This run uses the IHP SG13G2 PDK with a modified .lib file. The gates' delay, capacitance and power values were changed, so the results differ from those of the original IHP SG13G2. The other PDK files (.lef, .gds, wire RC) are unchanged.

**src/rtl/gray_monitor.sv**
```systemverilog
// Gray-code stream monitor: converts each qualified Gray sample to binary, checks for
// single forward steps, counts laps and illegal transitions, and halts after ERR_MAX errors.
module gray_monitor #(
  parameter int WIDTH = 3,
  parameter int LAP_W = 8,
  parameter int ERR_W = 4
) (
  input  logic             Clk,
  input  logic             Reset,
  input  logic             Clear,
  input  logic             Valid,
  input  logic [WIDTH-1:0] Gray_In,
  output logic [WIDTH-1:0] Binary,
  output logic             Step,
  output logic             Wrap,
  output logic [LAP_W-1:0] Laps,
  output logic             Error,
  output logic [ERR_W-1:0] Err_Count,
  output logic             Halted
);

  localparam logic [ERR_W-1:0] ERR_MAX  = '1;
  localparam logic [WIDTH-1:0] ALL_ONES = '1;

  typedef enum logic [1:0] {SYNC, TRACK, HALT} state_t;

  state_t             state, state_nxt;
  logic [WIDTH-1:0]   bin_nxt;
  logic               step_nxt, wrap_nxt, err_nxt;
  logic [LAP_W-1:0]   laps_nxt;
  logic [ERR_W-1:0]   cnt_nxt, cnt_inc;
  logic [WIDTH-1:0]   samp_bin;

  function automatic logic [WIDTH-1:0] gray2bin(input logic [WIDTH-1:0] g);
    logic [WIDTH-1:0] b;
    b[WIDTH-1] = g[WIDTH-1];
    for (int i = WIDTH - 2; i >= 0; i--) begin
      b[i] = b[i+1] ^ g[i];
    end
    return b;
  endfunction

  function automatic logic [ERR_W-1:0] sat_inc(input logic [ERR_W-1:0] c);
    return (c == ERR_MAX) ? c : c + ERR_W'(1);
  endfunction

  assign samp_bin = gray2bin(Gray_In);
  assign cnt_inc  = sat_inc(Err_Count);
  assign Halted   = (state == HALT);

  // Binary doubles as the tracking reference: both always hold the last accepted value.
  always_comb begin
    state_nxt = state;
    bin_nxt   = Binary;
    step_nxt  = 1'b0;
    wrap_nxt  = 1'b0;
    laps_nxt  = Laps;
    err_nxt   = Error;
    cnt_nxt   = Err_Count;
    if (Clear) begin
      state_nxt = SYNC;
      bin_nxt   = '0;
      laps_nxt  = '0;
      err_nxt   = 1'b0;
      cnt_nxt   = '0;
    end else if (Valid) begin
      case (state)
        SYNC: begin
          bin_nxt   = samp_bin;
          state_nxt = TRACK;
        end
        TRACK: begin
          if (samp_bin == Binary) begin
            bin_nxt = Binary;
          end else if (Binary != ALL_ONES && samp_bin == Binary + WIDTH'(1)) begin
            step_nxt = 1'b1;
            bin_nxt  = samp_bin;
          end else if (Binary == ALL_ONES && samp_bin == '0) begin
            step_nxt = 1'b1;
            wrap_nxt = 1'b1;
            laps_nxt = Laps + LAP_W'(1);
            bin_nxt  = '0;
          end else begin
            err_nxt = 1'b1;
            cnt_nxt = cnt_inc;
            bin_nxt = samp_bin;
            if (cnt_inc == ERR_MAX) state_nxt = HALT;
          end
        end
        HALT:    state_nxt = HALT;
        default: state_nxt = SYNC;
      endcase
    end
  end

  always_ff @(posedge Clk or negedge Reset) begin
    if (!Reset) begin
      state     <= SYNC;
      Binary    <= '0;
      Step      <= 1'b0;
      Wrap      <= 1'b0;
      Laps      <= '0;
      Error     <= 1'b0;
      Err_Count <= '0;
    end else begin
      state     <= state_nxt;
      Binary    <= bin_nxt;
      Step      <= step_nxt;
      Wrap      <= wrap_nxt;
      Laps      <= laps_nxt;
      Error     <= err_nxt;
      Err_Count <= cnt_nxt;
    end
  end

endmodule

```
**config.mk**
```make
export PLATFORM = ihp-sg13g2
export DESIGN_NAME = gray_monitor
export DESIGN_NICKNAME = d
export VERILOG_FILES = /design/src/rtl/gray_monitor.sv
export SDC_FILE = /design/constraint.sdc
export NUM_CORES = 1
export LEC_CHECK = 0
export BUFFER_PORTS_ARGS = -buffer_cell sg13g2_buf_2
export CAP_MARGIN = 10
export CORE_MARGIN = 20
export CORE_UTILIZATION = 40
export DETAILED_ROUTE_END_ITERATION = 16
export LIB_FILES = /design/modified/sg13g2_stdcell_typ_1p20V_25C.lib
export RECOVER_POWER = 25
export REMOVE_ABC_BUFFERS = 1
export SYNTH_ARGS = -nofsm -noshare
export SYNTH_HDL_FRONTEND = slang
export SYNTH_SLANG_ARGS = --single-unit
export TNS_END_PERCENT = 30
```
**constraint.sdc**
```tcl
create_clock -name Clk -period 1.95 [get_ports Clk]
set_input_delay 0.39 -clock Clk [delete_from_list [all_inputs] [get_ports Clk]]
set_output_delay 0.39 -clock Clk [all_outputs]
set_load 0.03 [all_outputs]
```
**ihp-sg13g2_excerpts/config.mk**
```make
# Excerpt of ihp-sg13g2/config.mk
# The design's config.mk overrides what is set with ?=.
export DONT_USE_CELLS += \
sg13g2_lgcp_1 \
sg13g2_sighold \
sg13g2_slgcp_1 \
sg13g2_dfrbp_2
export CORE_MARGIN ?= 17.5
export PLACE_DENSITY ?= 0.65
export MIN_ROUTING_LAYER    ?= Metal2
export MAX_ROUTING_LAYER    ?= Metal5
```
**ihp-sg13g2_excerpts/tech.lef**
```lef
# Excerpt of ihp-sg13g2/lef/sg13g2_tech.lef
LAYER Metal2
  TYPE ROUTING ;
  DIRECTION VERTICAL ;
  PITCH 0.48 ;
  WIDTH 0.20 ;
END Metal2
LAYER Metal3
  TYPE ROUTING ;
  DIRECTION HORIZONTAL ;
  PITCH 0.42 ;
  WIDTH 0.20 ;
END Metal3
LAYER Metal4
  TYPE ROUTING ;
  DIRECTION VERTICAL ;
  PITCH 0.48 ;
  WIDTH 0.20 ;
END Metal4
LAYER Metal5
  TYPE ROUTING ;
  DIRECTION HORIZONTAL ;
  PITCH 0.42 ;
  WIDTH 0.20 ;
END Metal5
# Excerpt of ihp-sg13g2/lef/sg13g2_stdcell.lef
SITE CoreSite
  CLASS CORE ;
  SIZE 0.48 BY 3.78 ;
END CoreSite
```
**ihp-sg13g2_excerpts/setRC.tcl**
```tcl
# Excerpt of ihp-sg13g2/setRC.tcl
# Resistance in kohm and capacitance in pF, per um of wire. Final timing uses extracted values instead.
set_layer_rc -layer Metal2 -resistance 2.53519E-03 -capacitance 1.69121E-04
set_layer_rc -layer Metal3 -resistance 1.54329E-03 -capacitance 1.82832E-04
set_layer_rc -layer Metal4 -resistance 6.31424E-04 -capacitance 1.66454E-04
set_layer_rc -layer Metal5 -resistance 6.84051E-04 -capacitance 8.57431E-05
set_wire_rc -signal -resistance 2.07259E-03 -capacitance 1.73072E-04
set_wire_rc -clock -resistance 2.48603E-03 -capacitance 1.44812E-04
```
**ihp-sg13g2_excerpts/modified/cells.lib**
```liberty
/* Modified .lib (not the original IHP SG13G2 values) */
/* Excerpt of the modified library that the flow read. It holds, for a selection of cell families,
   the type with the most instances after synthesis (run 1). Some cells of the worst setup path
   after layout (run 1) are included. Delay tables are given for some arcs of that path, cut to the
   rows and columns near its slews and loads. Of an arc's conditions, only those that set its delay
   on the path are kept. Further tables are examples, with their first few index points only.
   Everything else is left out. */
/* /design/modified/sg13g2_stdcell_typ_1p20V_25C.lib (modified) */
library (sg13g2_stdcell_typ_1p20V_25C) {
  delay_model : table_lookup;
  capacitive_load_unit (1,pf);
  leakage_power_unit : "1pW";
  time_unit : "1ns";
  voltage_unit : "1V";
  nom_voltage : 1.2;
  power_lut_template (POWER_7x7ds1) {
    variable_1 : input_transition_time;
    variable_2 : total_output_net_capacitance;
  }
  lu_table_template (TIMING_DELAY_7x7ds1) {
    variable_1 : input_net_transition;
    variable_2 : total_output_net_capacitance;
  }
  power_lut_template (passive_POWER_7x1ds1) {
    variable_1 : input_transition_time;
  }
  cell (sg13g2_a21oi_1) {
    area : 9.072;
    cell_leakage_power : 62.9624;
    pin (Y) {
      direction : "output";
      function : "!((A1*A2)+B1)";
      timing () {
        related_pin : "A1";
        timing_sense : negative_unate;
        timing_type : combinational;
        cell_rise (TIMING_DELAY_7x7ds1) {
          index_1 ("0.0186, 0.0966");
          index_2 ("0.001, 0.0234, 0.039");
          values ( \
            "0.0309607, 0.117944, 0.177366", \
            "0.0479475, 0.139367, 0.199069" \
          );
        }
      }
    }
    pin (A1) {
      direction : "input";
      capacitance : 0.00280295;
      rise_capacitance : 0.00277691;
      fall_capacitance : 0.00282899;
    }
    pin (A2) {
      direction : "input";
      capacitance : 0.00283603;
      rise_capacitance : 0.00287911;
      fall_capacitance : 0.00279294;
    }
    pin (B1) {
      direction : "input";
      capacitance : 0.00267681;
      rise_capacitance : 0.00274238;
      fall_capacitance : 0.00261124;
    }
  }
  cell (sg13g2_and2_1) {
    area : 9.072;
    cell_leakage_power : 136.234;
    pin (X) {
      direction : "output";
      function : "(A*B)";
    }
    pin (A) {
      direction : "input";
      capacitance : 0.00244086;
      rise_capacitance : 0.0024426;
      fall_capacitance : 0.00243911;
    }
    pin (B) {
      direction : "input";
      capacitance : 0.00243468;
      rise_capacitance : 0.00248592;
      fall_capacitance : 0.00238343;
    }
  }
  cell (sg13g2_and4_1) {
    area : 14.5152;
    pin (X) {
      direction : "output";
      function : "(A*B*C*D)";
      timing () {
        related_pin : "D";
        timing_sense : positive_unate;
        timing_type : combinational;
        cell_rise (TIMING_DELAY_7x7ds1) {
          index_1 ("0.174, 0.3294");
          index_2 ("0.001, 0.0234");
          values ( \
            "0.118533, 0.171626", \
            "0.138415, 0.193217" \
          );
        }
      }
    }
    pin (A) {
      direction : "input";
      capacitance : 0.00227498;
      rise_capacitance : 0.00226214;
      fall_capacitance : 0.00228781;
    }
    pin (B) {
      direction : "input";
      capacitance : 0.00239596;
      rise_capacitance : 0.00242905;
      fall_capacitance : 0.00236286;
    }
    pin (C) {
      direction : "input";
      capacitance : 0.00239154;
      rise_capacitance : 0.00243357;
      fall_capacitance : 0.00234951;
    }
    pin (D) {
      direction : "input";
      capacitance : 0.00239918;
      rise_capacitance : 0.00245028;
      fall_capacitance : 0.00234808;
    }
  }
  cell (sg13g2_buf_1) {
    area : 7.2576;
    cell_leakage_power : 87.1504;
    pin (X) {
      direction : "output";
      function : "A";
      timing () {
        related_pin : "A";
        timing_sense : positive_unate;
        timing_type : combinational;
        cell_fall (TIMING_DELAY_7x7ds1) {
          index_1 ("0.0186, 0.0966");
          index_2 ("0.0234, 0.039, 0.0648");
          values ( \
            "0.0927863, 0.122786, 0.172144", \
            "0.122237, 0.152293, 0.201691" \
          );
        }
      }
    }
    pin (A) {
      direction : "input";
      capacitance : 0.00248973;
      rise_capacitance : 0.002522;
      fall_capacitance : 0.00245746;
    }
  }
  cell (sg13g2_dfrbpq_1) {
    area : 48.9888;
    cell_leakage_power : 581.988;
    pin (Q) {
      direction : "output";
      function : "IQ";
      timing () {
        related_pin : "CLK";
        timing_sense : non_unate;
        timing_type : rising_edge;
        cell_rise (TIMING_DELAY_7x7ds1) {
          index_1 ("0.0186, 0.0966, 0.174");
          index_2 ("0.001, 0.0234");
          values ( \
            "0.0953503, 0.135149", \
            "0.118269, 0.158418", \
            "0.133927, 0.174003" \
          );
        }
      }
    }
    pin (CLK) {
      direction : "input";
      capacitance : 0.00293586;
      rise_capacitance : 0.00314751;
      fall_capacitance : 0.00268893;
      internal_power () {
        rise_power (passive_POWER_7x1ds1) {
          index_1 ("0.0186, 0.0966, 0.174");
          values ( \
            "0.00894791, 0.00863501, 0.00865639" \
          );
        }
      }
    }
    pin (D) {
      direction : "input";
      capacitance : 0.0015048;
      rise_capacitance : 0.0014941;
      fall_capacitance : 0.0015155;
    }
    pin (RESET_B) {
      direction : "input";
      capacitance : 0.00539186;
      rise_capacitance : 0.00540239;
      fall_capacitance : 0.00538308;
    }
    ff (IQ,IQN) {
      clear : "RESET_B'";
      clocked_on : "CLK";
      next_state : "D";
    }
  }
  cell (sg13g2_inv_1) {
    area : 5.4432;
    cell_leakage_power : 55.4428;
    pin (Y) {
      direction : "output";
      function : "!(A)";
      timing () {
        related_pin : "A";
        timing_sense : negative_unate;
        timing_type : combinational;
        cell_rise (TIMING_DELAY_7x7ds1) {
          index_1 ("0.0186, 0.0966");
          index_2 ("0.001, 0.0234, 0.039");
          values ( \
            "0.0148066, 0.0611258, 0.0922586", \
            "0.02868, 0.0917129, 0.124086" \
          );
        }
      }
    }
    pin (A) {
      direction : "input";
      capacitance : 0.00240866;
      rise_capacitance : 0.00245213;
      fall_capacitance : 0.0023652;
    }
  }
  cell (sg13g2_mux2_1) {
    area : 18.144;
    cell_leakage_power : 209.388;
    pin (X) {
      direction : "output";
      function : "(!S*A0)+(S*A1)";
      timing () {
        related_pin : "A0";
        timing_sense : positive_unate;
        timing_type : combinational;
        cell_rise (TIMING_DELAY_7x7ds1) {
          index_1 ("0.0186, 0.0966, 0.174");
          index_2 ("0.001, 0.0234, 0.039");
          values ( \
            "0.0466575, 0.0883638, 0.114579", \
            "0.0676308, 0.109534, 0.135806", \
            "0.081903, 0.124333, 0.15069" \
          );
        }
      }
    }
    pin (A0) {
      direction : "input";
      capacitance : 0.00294738;
      rise_capacitance : 0.00299239;
      fall_capacitance : 0.00290236;
    }
    pin (A1) {
      direction : "input";
      capacitance : 0.00305769;
      rise_capacitance : 0.00310251;
      fall_capacitance : 0.00301286;
    }
    pin (S) {
      direction : "input";
      capacitance : 0.00535333;
      rise_capacitance : 0.00540239;
      fall_capacitance : 0.00530427;
    }
  }
  cell (sg13g2_nand2b_1) {
    area : 9.072;
    cell_leakage_power : 110.611;
    pin (Y) {
      direction : "output";
      function : "!(!A_N*B)";
    }
    pin (A_N) {
      direction : "input";
      capacitance : 0.00161437;
      rise_capacitance : 0.00163591;
      fall_capacitance : 0.00159283;
    }
    pin (B) {
      direction : "input";
      capacitance : 0.00217827;
      rise_capacitance : 0.00226347;
      fall_capacitance : 0.00209307;
    }
  }
  cell (sg13g2_nand3_1) {
    area : 9.072;
    pin (Y) {
      direction : "output";
      function : "!(A*B*C)";
      timing () {
        related_pin : "C";
        timing_sense : negative_unate;
        timing_type : combinational;
        cell_fall (TIMING_DELAY_7x7ds1) {
          index_1 ("0.0186, 0.0966, 0.174");
          index_2 ("0.001, 0.0234");
          values ( \
            "0.0348622, 0.117433", \
            "0.0505647, 0.136495", \
            "0.0609323, 0.152612" \
          );
        }
      }
    }
    pin (A) {
      direction : "input";
      capacitance : 0.00207343;
      rise_capacitance : 0.00209933;
      fall_capacitance : 0.00204754;
    }
    pin (B) {
      direction : "input";
      capacitance : 0.00216683;
      rise_capacitance : 0.00224274;
      fall_capacitance : 0.00209093;
    }
    pin (C) {
      direction : "input";
      capacitance : 0.002145;
      rise_capacitance : 0.00223218;
      fall_capacitance : 0.00205782;
    }
  }
  cell (sg13g2_nor2_1) {
    area : 7.2576;
    cell_leakage_power : 72.9727;
    pin (Y) {
      direction : "output";
      function : "!(A+B)";
      internal_power () {
        related_pin : "B";
        rise_power (POWER_7x7ds1) {
          index_1 ("0.0186, 0.0966");
          index_2 ("0.001, 0.0234, 0.039");
          values ( \
            "0.00285555, 0.00338965, 0.00339286", \
            "0.00274891, 0.00306585, 0.00311126" \
          );
        }
      }
    }
    pin (A) {
      direction : "input";
      capacitance : 0.00258458;
      rise_capacitance : 0.00256035;
      fall_capacitance : 0.0026088;
    }
    pin (B) {
      direction : "input";
      capacitance : 0.0024812;
      rise_capacitance : 0.00254385;
      fall_capacitance : 0.00241854;
    }
  }
  cell (sg13g2_nor2_2) {
    area : 10.8864;
    pin (Y) {
      direction : "output";
      function : "!(A+B)";
      timing () {
        related_pin : "B";
        timing_sense : negative_unate;
        timing_type : combinational;
        cell_rise (TIMING_DELAY_7x7ds1) {
          index_1 ("0.0186, 0.0966");
          index_2 ("0.001, 0.0234");
          values ( \
            "0.0338564, 0.108256", \
            "0.0562275, 0.145234" \
          );
        }
      }
    }
    pin (A) {
      direction : "input";
      capacitance : 0.00493282;
      rise_capacitance : 0.00489396;
      fall_capacitance : 0.00497168;
    }
    pin (B) {
      direction : "input";
      capacitance : 0.00476367;
      rise_capacitance : 0.00488845;
      fall_capacitance : 0.00463888;
    }
  }
  cell (sg13g2_o21ai_1) {
    area : 9.072;
    cell_leakage_power : 86.1152;
    pin (Y) {
      direction : "output";
      function : "!((A1+A2)*B1)";
      timing () {
        related_pin : "A1";
        timing_sense : negative_unate;
        timing_type : combinational;
        cell_rise (TIMING_DELAY_7x7ds1) {
          index_1 ("0.0186, 0.0966, 0.174");
          index_2 ("0.001, 0.0234");
          values ( \
            "0.0521364, 0.174429", \
            "0.0743717, 0.199705", \
            "0.0888295, 0.221337" \
          );
        }
      }
    }
    pin (A1) {
      direction : "input";
      capacitance : 0.0034727;
      rise_capacitance : 0.00356811;
      fall_capacitance : 0.00337729;
    }
    pin (A2) {
      direction : "input";
      capacitance : 0.00344082;
      rise_capacitance : 0.00363337;
      fall_capacitance : 0.00324827;
    }
    pin (B1) {
      direction : "input";
      capacitance : 0.00330592;
      rise_capacitance : 0.00339861;
      fall_capacitance : 0.00321323;
    }
  }
  cell (sg13g2_or2_1) {
    area : 9.072;
    cell_leakage_power : 88.4691;
    pin (X) {
      direction : "output";
      function : "(A+B)";
      timing () {
        related_pin : "A";
        timing_sense : positive_unate;
        timing_type : combinational;
        cell_rise (TIMING_DELAY_7x7ds1) {
          index_1 ("0.0186, 0.0966");
          index_2 ("0.001, 0.0234, 0.039");
          values ( \
            "0.040584, 0.0880855, 0.119357", \
            "0.0673419, 0.11522, 0.14653" \
          );
        }
      }
    }
    pin (A) {
      direction : "input";
      capacitance : 0.00190094;
      rise_capacitance : 0.00189366;
      fall_capacitance : 0.00190821;
    }
    pin (B) {
      direction : "input";
      capacitance : 0.00176878;
      rise_capacitance : 0.0018087;
      fall_capacitance : 0.00172886;
    }
  }
  cell (sg13g2_xor2_1) {
    area : 14.5152;
    cell_leakage_power : 142.309;
    pin (X) {
      direction : "output";
      function : "(A^B)";
      timing () {
        related_pin : "B";
        timing_sense : positive_unate;
        timing_type : combinational;
        when : "!A";
        cell_fall (TIMING_DELAY_7x7ds1) {
          index_1 ("0.0186, 0.0966, 0.174");
          index_2 ("0.001, 0.0234");
          values ( \
            "0.0801549, 0.140457", \
            "0.111056, 0.172789", \
            "0.132099, 0.195384" \
          );
        }
      }
      internal_power () {
        related_pin : "B";
        rise_power (POWER_7x7ds1) {
          index_1 ("0.0186, 0.0966, 0.174");
          index_2 ("0.001, 0.0234");
          values ( \
            "0.0101675, 0.00956842", \
            "0.00917041, 0.00909098", \
            "0.0089477, 0.00897801" \
          );
        }
      }
    }
    pin (A) {
      direction : "input";
      capacitance : 0.00563036;
      rise_capacitance : 0.00569738;
      fall_capacitance : 0.00556334;
    }
    pin (B) {
      direction : "input";
      capacitance : 0.0050329;
      rise_capacitance : 0.00511243;
      fall_capacitance : 0.00495336;
    }
  }
}
```
(results with the modified .lib)
* Yosys cells after proc, flatten, opt, wreduce, memory -nomap -nowiden
Cells that the tools add are included.
** Storage, ports and cells
- Bits in registers :: 20
- Input port bits :: 7
- Output and inout port bits :: 19
- Logic and storage cells :: 82
** Operators by class
- $add $sub $neg :: 3
- Equal/unequal tests :: 15
- Muxes and demuxes :: 43
- Bitwise gates (word level) :: 2
- Reductions and logical operators :: 12
** Operator list (number)
- two-way mux 8 bit :: 6
- two-way mux 4 bit :: 7
- two-way mux 1 bit :: 17
- two-way mux 3 bit :: 5
- != test 3 bit (second input constant) :: 5
- AND reduction 5 bit :: 3
- two-way mux 2 bit :: 6
- adder 8 x 1 -> 8 bit (second input constant) :: 1
- == test 4 bit (second input constant) :: 2
- == test 3 bit :: 2
- != test 2 bit (second input constant) :: 3
- one-hot mux 2 bit (3 select lines) :: 1
- one-hot mux 3 bit (2 select lines) :: 1
- nonzero test 2 bit :: 3
- adder 4 x 1 -> 4 bit (second input constant) :: 1
- adder 3 x 1 -> 3 bit (second input constant) :: 1
- == test 3 bit (second input constant) :: 1
- zero test 3 bit :: 1
- AND reduction 3 bit :: 1
- nonzero test 3 bit :: 1
- == test 2 x 1 -> 1 bit (second input constant) :: 1
- == test 2 bit (second input constant) :: 1
- logical AND 1 bit :: 2
- zero test 2 bit :: 1
- XOR 1 bit :: 2

* Depth between registers and ports, before layout
Gate-level depths: netlist (run 1).
- Word-level depth :: 10
- Depth in mapped cells :: 8

* Least setup slack after synthesis (run 1)
OpenSTA, ideal clock, no wires.
- Path kind :: in2reg
- Start :: input Gray_In[0]
- End :: register Laps[7]
- Data arrival time :: 1.038 ns
- Data required time :: 1.877 ns
- Setup slack :: 0.839 ns
- Stages on the path :: 6
- Path buffers :: 0
- Path through :: nand3b_1 nor4_2 and4_1 nand3_1 xor2_1 nor2_2
** Between the ends
- Word-level cells in the longest chain between the ends :: 5
- Elaborated cells between the ends (all ways) :: 10
- Those cells by class :: eq/ne (4); bitwise (1); reduce/logical (5)
** RTL lines
- from (decl) :: RTL line 12 : input logic [WIDTH-1:0] Gray_In,
- XOR 1 bit * :: RTL line 38 : b[i] = b[i+1] ^ g[i];
- == test 3 bit or zero test 3 bit (tied branches) :: RTL line 75, 78
- logical AND 1 bit, on equally long branches :: RTL line 75, 78
- != test 2 bit (no line) or nonzero test 2 bit (tied branches)
- AND reduction 5 bit (no line) *
- to (signal assigned) :: RTL line 110 : Laps <= laps_nxt;
- to (decl) :: RTL line 16 : output logic [LAP_W-1:0] Laps,
Every way passes the cells marked *; elsewhere a longest branch is shown, timed or not.
A chain may end at the register's enable or synchronous reset.

* Worst setup path after layout (run 1)
- Start :: input Gray_In[1]
- End :: register Laps[7]
** Between the ends
- Word-level cells in the longest chain between the ends :: 6
- Elaborated cells between the ends (all ways) :: 11
- Those cells by class :: eq/ne (4); bitwise (2); reduce/logical (5)
** RTL lines (RTL line)
- XOR 1 bit * :: 38
- XOR 1 bit :: 38
- == test 3 bit or zero test 3 bit (tied branches) :: 75, 78
- logical AND 1 bit, on equally long branches :: 75, 78
- != test 2 bit (no line) or nonzero test 2 bit (tied branches)
- AND reduction 5 bit (no line) *
Marked as above.

* Cells and area after synthesis (run 1), for the excerpt's cell types
** Cells by type
- dfrbpq_1 :: number 20, area of all instances 979.8 sq um
- nor2_1 :: number 15, area of all instances 108.9 sq um
- a21oi_1 :: number 9, area of all instances 81.6 sq um
- xor2_1 :: number 8, area of all instances 116.1 sq um
- nand2b_1 :: number 8, area of all instances 72.6 sq um
- inv_1 :: number 8, area of all instances 43.5 sq um
- nand3_1 :: number 7, area of all instances 63.5 sq um
- o21ai_1 :: number 7, area of all instances 63.5 sq um
- and2_1 :: number 6, area of all instances 54.4 sq um
- buf_1 :: number 4, area of all instances 29.0 sq um
- mux2_1 :: number 2, area of all instances 36.3 sq um
- and4_1 :: number 2, area of all instances 29.0 sq um
- or2_1 :: number 2, area of all instances 18.1 sq um
- nor2_2 :: number 1, area of all instances 10.9 sq um
- types not in the excerpt (12) :: number 48, area of all instances 516.9 sq um
- total :: number 147, area of all instances 2224.3 sq um

* Slew, load and delay along the final worst setup path (run 1)
Extracted parasitics: loads include the wires, and delays are computed at the effective capacitance, not at the whole load.
** Launch
- Path kind :: in2reg
- Input arrival :: 0.3900 ns
** Arc by arc
- buf_2 :: timing arc A -> X, edges fall -> fall, wire delay to the input 0.0000 ns, input slew 0.0001 ns, load capacitance 0.0302 pF, arc delay 0.0784 ns
- buf_1 :: timing arc A -> X, edges fall -> fall, wire delay to the input 0.0003 ns, input slew 0.0495 ns, load capacitance 0.0260 pF, arc delay 0.1094 ns
- nand2b_1 :: timing arc A_N -> Y, edges fall -> fall, wire delay to the input 0.0003 ns, input slew 0.0746 ns, load capacitance 0.0123 pF, arc delay 0.0820 ns
- nor4_2 :: timing arc C -> Y, edges fall -> rise, wire delay to the input 0.0001 ns, input slew 0.0508 ns, load capacitance 0.0156 pF, arc delay 0.2065 ns
- and4_1 :: timing arc D -> X, edges rise -> rise, wire delay to the input 0.0001 ns, input slew 0.2044 ns, load capacitance 0.0129 pF, arc delay 0.1508 ns
- nand3_1 :: timing arc C -> Y, edges rise -> fall, wire delay to the input 0.0001 ns, input slew 0.0481 ns, load capacitance 0.0059 pF, arc delay 0.0590 ns
- xor2_1 :: timing arc B -> X, edges fall -> fall, wire delay to the input 0.0000 ns, input slew 0.0455 ns, load capacitance 0.0053 pF, arc delay 0.1025 ns
- nor2_2 :: timing arc B -> Y, edges fall -> rise, wire delay to the input 0.0000 ns, input slew 0.0537 ns, load capacitance 0.0039 pF, arc delay 0.0543 ns
** At the end point
- Data arrival time :: 1.2340 ns
- Data required time :: 2.0330 ns
- Setup slack :: 0.7990 ns

(results with the modified .lib)
==> metrics, run 1 <==
Final WS setup 0.7990 ns; Avg Cell Area, Syn 15.13 um^2; Total GRT Usage 4.283%; clk root buf buf_4; final WL 3943 um; Hold Path Class reg -> reg; Tightest Pin Transition 0.2305 ns; CP Launch Point Gray_In[1]; gr ovfl total 0; cts repair resizes 0; flop-to-flop setup slack 0.98 ns; Final period util 59.02%; placed cell area 0.002477 mm^2; Max-slew headroom 90.81%; diode count 0; DIE AREA 0.01313 mm^2; Yosys cell types 26; Worst setup SP type input port; setup violators final 0; CP endpoint kind flop; Max-Cap Viols 0; CTS Hold Bufs 0; Metal3 Track Usage GR 6.140%; via count 1066; max-fanout violation count 0; Crit Reg-Reg Endpoint Laps[7]$_DFFE_PN0P_; Synth Register Bits 20; Core ar. 0.005343 mm^2; Achievable Freq 868.8 MHz; Nets 190; non-filler cells, final 181; worst r2r src Binary[1]$_DFFE_PN0P_; initial antenna violation count 0; GRT busiest layer Metal2; CTS tree done; I/O pins 26; max-slew violation count 0; Peak VDD IR 3.612 mV; Setup CP Type in -> reg; status completed; Final min period 1.151 ns; first-pass GRT wire length 6170 um; Wirelength per Cell 21.78 um; R2R cell count 6; drt drc 0; PwrDens 289.5 mW/mm^2; initial core utilization 41.63%; CP max FO 8; Die Span X 114.6 um; clk slew on worst S/H paths 0.03 ns; Metal2 usage 11.59%; Arrival @ worst endpoint 1.23 ns; GPL Wtd Cong 0.4724; Hold Startpoint Error$_DFFE_PN0P_; vias in the first global route 1058; Fin Setup TNS 0 ns; largest net degree at the start of global routing 9; Filler Cells Inserted 324; register area share after synthesis 44.05%; RSZ-0062 raised after global routing no; dpl cells 176; FP Rows 19; Post-Place Worst Slack 0.6435 ns; Tap Count 0; Synth-to-Final Area Change 14.52%; Required @ worst endpoint 2.03 ns; ranking of synthesized cells by area dfrbpq_1 44%, xor2_1 5.2%, nor2_1 4.9%; endpoints failing hold 0; Metal4 GRT Util 0.1125%; Die Ht 114.6 um; Detailed Routing Iterations Pass 1 4; skew final 0.003500 ns; detailed placer's ending HPWL 3181 um; CTS Buf Count 5; Lkg Pwr 150.0 nW; H-Tree Depth 2; Post-CTS Setup Repair Bufs 0; WHS Endpoint Error$_DFFE_PN0P_; final instance area 0.002547 mm^2; CTS max path bufs 2; share of the synthesized area in the top cell type 44.05%; total power 0.7375 mW; worst hold stages 2; share of cells above drive strength 1 17.13%; clock sinks 20; Synth area leader dfrbpq_1; number of port buffers 25; DRT iter0 DRCs 46; Vias/cell 5.890; ANT nets after route 0; worst skew pair latency 0.16 ns; Synth Warn # 1; cells after synthesis 147; Cell Area, Synth 0.002224 mm^2
-- cell usage in the layout, fill, tap and decap left out, types with 8 or more instances in the layout --
master	netlist	layout
nor2_1	15	15
buf_2	2	24
a21oi_1	9	9
buf_1	4	11
dfrbpq_1	20	20
nand2_1	8	8
xor2_1	8	8
inv_1	8	8
nand2b_1	8	8
-- report_power, final --
group	internal [mW]	total, mW	switching [mW]
combinational	0.0419	0.0938	0.0519
sequential	0.459	0.465	0.00609
clock	0.0914	0.179	0.0871
-- through the flow --
step / hold WS [ns] / utilization (%)
floorplan: 0.1992 / -
global placement: 0.1688 / 46.35
detailed placement: 0.1706 / 46.35
CTS: 0.1768 / 47.71
global route: 0.1883 / 47.67
finish: 0.1764 / 47.67
-- per-layer routing --
metal | wire (um) | vias to the layer above
Metal2 | 2287 | 468
Metal5 | 0 | -
Metal1 | - | 588
Metal3 | 1611 | 10
Metal4 | 44 | 0
-- worst max-delay path: stages --
cell	delay [ns]
buf_2	0.08
buf_1	0.11
nand2b_1	0.08
nor4_2	0.21
and4_1	0.15
nand3_1	0.06
xor2_1	0.10
nor2_2	0.05
-- cell type report --
type                    instances  area (um^2)  area share (%)
clock buffers                   5        72.58           2.849
inverters                       8        43.55           1.709
multi-input cells             113         1154           45.30
flip-flops and latches         20        979.8           38.46
repair buffers                 35        297.6           11.68
-- synth_stat cells --
cell type / n
nand2b_1: 8
buf_1: 4
nand2_1: 8
a21oi_1: 9
nor4_1: 3
nor2b_1: 7
o21ai_1: 7
nand3b_1: 4
inv_1: 8
mux2_1: 2
nor2_2: 1
and4_1: 2
nor2_1: 15
or2_1: 2
dfrbpq_1: 20
xor2_1: 8
and3_1: 2
nor3_1: 6
a21o_1: 4
a221oi_1: 2
nor4_2: 1
buf_2: 2
nand3_1: 7
and2_1: 6
a22oi_1: 5
xnor2_1: 4
-- kinds of logic (layout without fill, tap and decap cells) --
| group | after synthesis | after routing | synth area share [%] |
|---|---|---|---|
| multiplexers | 2 | 2 | 1.631 |
| AND/OR/NAND/NOR | 72 | 72 | 29.86 |
| flip-flops | 20 | 20 | 44.05 |
| AO/OA/AOI/OAI | 27 | 27 | 12.55 |
| buffers and inverters | 14 | 48 | 4.079 |
| XOR/XNOR | 12 | 12 | 7.831 |
-- worst max-delay path by stage --
stage | to | slack, ns
floorplan | Laps[7]$_DFFE_PN0P_ | 0.84
global placement | Laps[7]$_DFFE_PN0P_ | 0.68
detailed placement | Laps[7]$_DFFE_PN0P_ | 0.64
CTS | Laps[7]$_DFFE_PN0P_ | 0.81
global route | Err_Count[2]$_DFFE_PN0P_ | 0.72
finish | Laps[7]$_DFFE_PN0P_ | 0.80
-- registers in the layout, indices dropped and copies added, names as in the netlist --
name / count
Binary: 3
Err_Count: 4
Wrap: 1
Laps: 8
Step: 1
state: 2
Error: 1
No activity file was read; power rests on OpenSTA's default activity.
==> inputs of run 2 (changes only) <==
- ABC_AREA: not set -> 1
- clock period: 1.95 -> 1.1 ns (I/O delays scaled with it)
(results with the modified .lib)
==> metrics, run 2 <==
status completed; Synth Flop Type dfrbpq_1; worst r2r src Laps[0]$_DFFE_PN0P_; Avg Cell Area, Syn 12.57 um^2; delay-heaviest family, CP buffers and inverters; max-fanout violation count 0; flop-to-flop setup slack 0.48 ns; register area share after synthesis 44.05%; Max-slew headroom 92.51%; max FFs per register 8; RSZ-0062 raised after global routing no; ranking of synthesized cells by area dfrbpq_1 44%, nand2_1 16%, nand3_1 10%; Post-synth top cells 50 x nand2_1, 32 x inv_1, 25 x nand3_1, 20 x dfrbpq_1, 11 x o21ai_1; clk slew on worst S/H paths 0.04 ns; Synth-to-Final Area Change 14.03%; worst hold margin 0.1709 ns; Synth Warn # 1; max-slew violation count 0; Multi-input gate area 997.9 um^2; clk root buf buf_4; CTS max path bufs 2; CP max FO 3; WHS Endpoint Error$_DFFE_PN0P_; Setup CP Type reg -> out; CTS tree done; worst skew pair latency 0.16 ns; CTS Hold Bufs 0; skew final 0.005116 ns; Crit Reg-Reg Endpoint Laps[7]$_DFFE_PN0P_; Metal2 WL 1784 um; Filler Cells Inserted 346; Nets 219; DRT iter0 DRCs 70; initial core utilization 41.63%; Hold Path Class in -> reg; Crit path largest cell delay 0.11 ns; most common cell after layout, fill and taps aside nand2_1; vias in the first global route 1108; cell with the most instances after synthesis nand2_1; Arrival @ worst endpoint 0.45 ns; Peak VDD IR 5.191 mV; H-Tree Depth 2; Final min period 0.6715 ns; GPL Wtd Cong 0.5048; diode count 0; Lkg Pwr 149.0 nW; DIE AREA 0.01313 mm^2; most frequent cells in the layout 50 x nand2_1, 32 x inv_1, 25 x nand3_1; Worst path slowest cell dfrbpq_1; CTS Buf Count 5; FP Rows 19; I/O pins 26; Tightest Pin Transition 0.1877 ns; Metal3 wire length 1824 um; initial antenna violation count 0; drt drc 0; clock sinks 20; number of port buffers 25; Total GRT Usage 4.291%; Cell Area, Synth 0.002224 mm^2; Core ar. 0.005343 mm^2; gr ovfl total 0; Die Span X 114.6 um; Final period util 61.04%; ANT nets after route 0; cts repair resizes 0; Wirelength per Cell 17.40 um; CP endpoint kind primary output; cells after synthesis 177; Biggest register Laps; worst hold stages 2; Post-CTS Setup Repair Bufs 0; Die Ht 114.6 um; Fin Setup TNS 0 ns; PwrDens 583.2 mW/mm^2; most frequent CP cell inv_1; CP bufs+invs 3; Detailed Routing Iterations Pass 1 4; setup violators final 0; Tap Count 0; Top Registers Laps: 8 flops, Err_Count: 4 flops, Binary: 3 flops; CP Cell Sequence inv_1, nand2_1, inv_1, buf_2; share of the synthesized area in the top cell type 44.05%; DR WL Metal4 47 um; share of cells above drive strength 1 22.38%; Yosys cell types 18; Required @ worst endpoint 0.88 ns; Vias/cell 5.148; Max-Cap Viols 0; R2R cell count 13; via count 1081; final WL 3655 um; first-pass GRT wire length 6091 um; Synth Register Bits 20; detailed placer's ending HPWL 2936 um; Worst setup SP type flop; Reg area 979.8 um^2; largest net degree at the start of global routing 9; Achievable Freq 1489 MHz; endpoints failing hold 0; Hold Startpoint Clear; Synth area leader dfrbpq_1
==> run 2: cell families (layout without fill, tap and decap cells) <==
kind of cell	count (synthesis)	count (layout)	share of synthesized area, %
and+or+nand+nor	96	96	36.13
xor gates and xnor gates	1	1	0.6525
AOI/OAI and AO/OA	19	19	8.075
DFF	20	20	44.05
buffers and inverters	41	74	11.09
==> run 2: stage by stage <==
stage	setup slack [ns]	instances	power (mW)	instance area (um^2)	util (%)
floorplan	0.4654	176	1.070	2210	-
global placement	0.3143	205	1.170	2466	46.15
detailed placement	0.3218	205	1.167	2466	46.15
CTS	0.4229	210	1.491	2538	47.50
global route	0.3883	210	1.561	2537	47.47
finish	0.4285	210	1.479	2537	47.47
==> run 2: power by group <==
group	internal (mW)	switching [mW]
Sequential	0.860	0.0380
Combinational	0.100	0.158
Clock	0.162	0.161
==> run 2: worst max path at each step <==
stage | from | cells after the start | slack [ns] | endpoint
after floorplan | Gray_In[1] | 14 | 0.47 | Err_Count[2]$_DFFE_PN0P_
after global placement | Gray_In[2] | 16 | 0.31 | Err_Count[3]$_DFFE_PN0P_
after detailed placement | Gray_In[2] | 15 | 0.32 | Err_Count[3]$_DFFE_PN0P_
after CTS | state[0]$_DFFE_PN0P_ | 4 | 0.42 | Halted
after global routing | state[0]$_DFFE_PN0P_ | 4 | 0.39 | Halted
final | state[0]$_DFFE_PN0P_ | 4 | 0.43 | Halted
==> run 2: metal layers <==
layer	track usage, %	part of all wire, %	vias up
Metal3	7.895	50	8
Metal1	-	-	626
Metal2	9.411	49	447
Metal5	0	0	-
Metal4	0	1.3	0
==> run 2: final cells by class <==
type | instances | share of cell area (%)
Multi-Input combinational cell | 116 | 39.34
Sequential cell | 20 | 38.63
Timing Repair Buffer | 29 | 10.01
Inverter | 40 | 9.156
Clock buffer | 5 | 2.861
==> inputs of run 3 (changes only) <==
- clock period: 1.1 -> 0.8 ns (I/O delays scaled with it)
(results with the modified .lib)
==> metrics, run 3 (same netlist as run 2, synthesis figures left out) <==
CP endpoint kind flop; endpoints failing hold 0; Worst path slowest cell dfrbpq_1; drt drc 0; Setup CP Type reg -> reg; DRT iter0 DRCs 60; Top Registers Laps: 8 flops, Err_Count: 4 flops, Binary: 3 flops; Fin Setup TNS 0 ns; status completed; Worst setup SP type flop; Final period util 77.47%; Biggest register Laps; Die Ht 114.6 um; CP Cell Sequence nand3_1, inv_1, nand2_2, inv_2, nand2_2, inv_2, nand2_2, inv_2, nand2_2, inv_2, a21o_1, nand3_1, inv_1; non-filler cells, final 213; PwrDens 792.5 mW/mm^2; Die Span X 114.6 um; first-pass GRT wire length 6379 um; setup violators final 0; detailed placer's ending HPWL 2993 um; Vias/cell 5.239; worst skew pair latency 0.16 ns; most common cell after layout, fill and taps aside nand2_1; CTS max path bufs 2; Detailed Routing Iterations Pass 1 4; Tap Count 0; gr ovfl total 0; Post-CTS Setup Repair Bufs 0; Total GRT Usage 4.381%; clk root buf buf_4; Arrival @ worst endpoint 0.71 ns; diode count 0; max-slew violation count 0; ANT nets after route 0; Achievable Freq 1614 MHz; Core ar. 0.005343 mm^2; Hold Path Class in -> reg; Post-Place Worst Slack 0.09518 ns; Synth-to-Final Area Change 15.09%; CP max FO 6; clock sinks 20; Lkg Pwr 148.3 nW; cts repair resizes 0; H-Tree Depth 2; Hold Startpoint Clear; Final Core Density 47.91%; Max-slew headroom 94.48%; CTS Hold Bufs 0; max FFs per register 8; via count 1116; I/O pins 26; GPL Wtd Cong 0.5091; max-fanout violation count 0; Final WS setup 0.1802 ns; worst r2r src Laps[0]$_DFFE_PN0P_; Peak VDD IR 7.854 mV; Wirelength per Cell 17.42 um; Filler Cells Inserted 347; flop-to-flop setup slack 0.18 ns; final instance area 0.002560 mm^2; FP Rows 19; skew final 0.004432 ns; Nets 222; largest net degree at the start of global routing 8; clk slew on worst S/H paths 0.03 ns; R2R cell count 13; number of port buffers 25; share of cells above drive strength 1 22.54%; CTS Buf Count 5; RSZ-0062 raised after global routing no; Crit path largest cell delay 0.14 ns; initial core utilization 41.63%; placed cell area 0.002489 mm^2; final WL 3710 um; WHS Endpoint Error$_DFFE_PN0P_; vias in the first global route 1166; dpl cells 208; Required @ worst endpoint 0.89 ns; most frequent cells in the layout 50 x nand2_1, 32 x inv_1, 25 x nand3_1, 25 x buf_2, 20 x dfrbpq_1; Final min period 0.6198 ns; Max-Cap Viols 0; worst hold stages 2; DIE AREA 0.01313 mm^2; Crit Reg-Reg Endpoint Laps[7]$_DFFE_PN0P_; CP Launch Point Laps[0]$_DFFE_PN0P_; initial antenna violation count 0; Tightest Pin Transition 0.1385 ns; CTS tree done
run 3: cell types whose count changed in the layout (fill, tap and decap cells not counted):
cell,previous run,this run
buf_2,24,25
buf_1,5,7
run 3: report_power, final:
part           internal, mW  total (mW)  switching, mW
sequential             1.18        1.24         0.0569
clock                 0.223       0.433          0.210
combinational         0.140       0.357          0.217
run 3: critical path: cells and delay by family, from the launching register on:
kind / cells / cell delay (ns)
compound gates: 1 / 0.06
buf+inv: 6 / 0.13
flops: 1 / 0.14
simple gates: 6 / 0.23
run 3: final cells by class:
type	count	area, um^2	share of cell area (%)
sequential	20	979.8	38.27
clock buffer	5	72.58	2.835
multi-input combinational	116	997.9	38.98
timing repair buffer	32	277.6	10.84
inverter	40	232.2	9.072
run 3: per-stage QoR:
step	hold WS (ns)	total power, mW
floorplan	0.1554	1.472
global placement	0.1667	1.615
detailed placement	0.1720	1.611
CTS	0.1136	2.052
global route	0.1120	2.143
finish	0.1179	2.029
run 3: how the worst max path moves through the flow:
stage / to / depth (start not counted)
6_report: Laps[7]$_DFFE_PN0P_ / 13
5_1_grt: Laps[7]$_DFFE_PN0P_ / 13
4_1_cts: Laps[7]$_DFFE_PN0P_ / 9
3_5_place_dp: Binary[2]$_DFFE_PN0P_ / 14
3_3_place_gp: Binary[0]$_DFFE_PN0P_ / 14
2_1_floorplan: Laps[7]$_DFFE_PN0P_ / 13
run 3: metal layers:
layer | global-route usage (%) | routed length [um] | up-vias
Metal1 | - | - | 634
Metal5 | 0 | 14 | -
Metal2 | 10.31 | 1864 | 471
Metal3 | 7.527 | 1809 | 9
Metal4 | 0 | 22 | 2
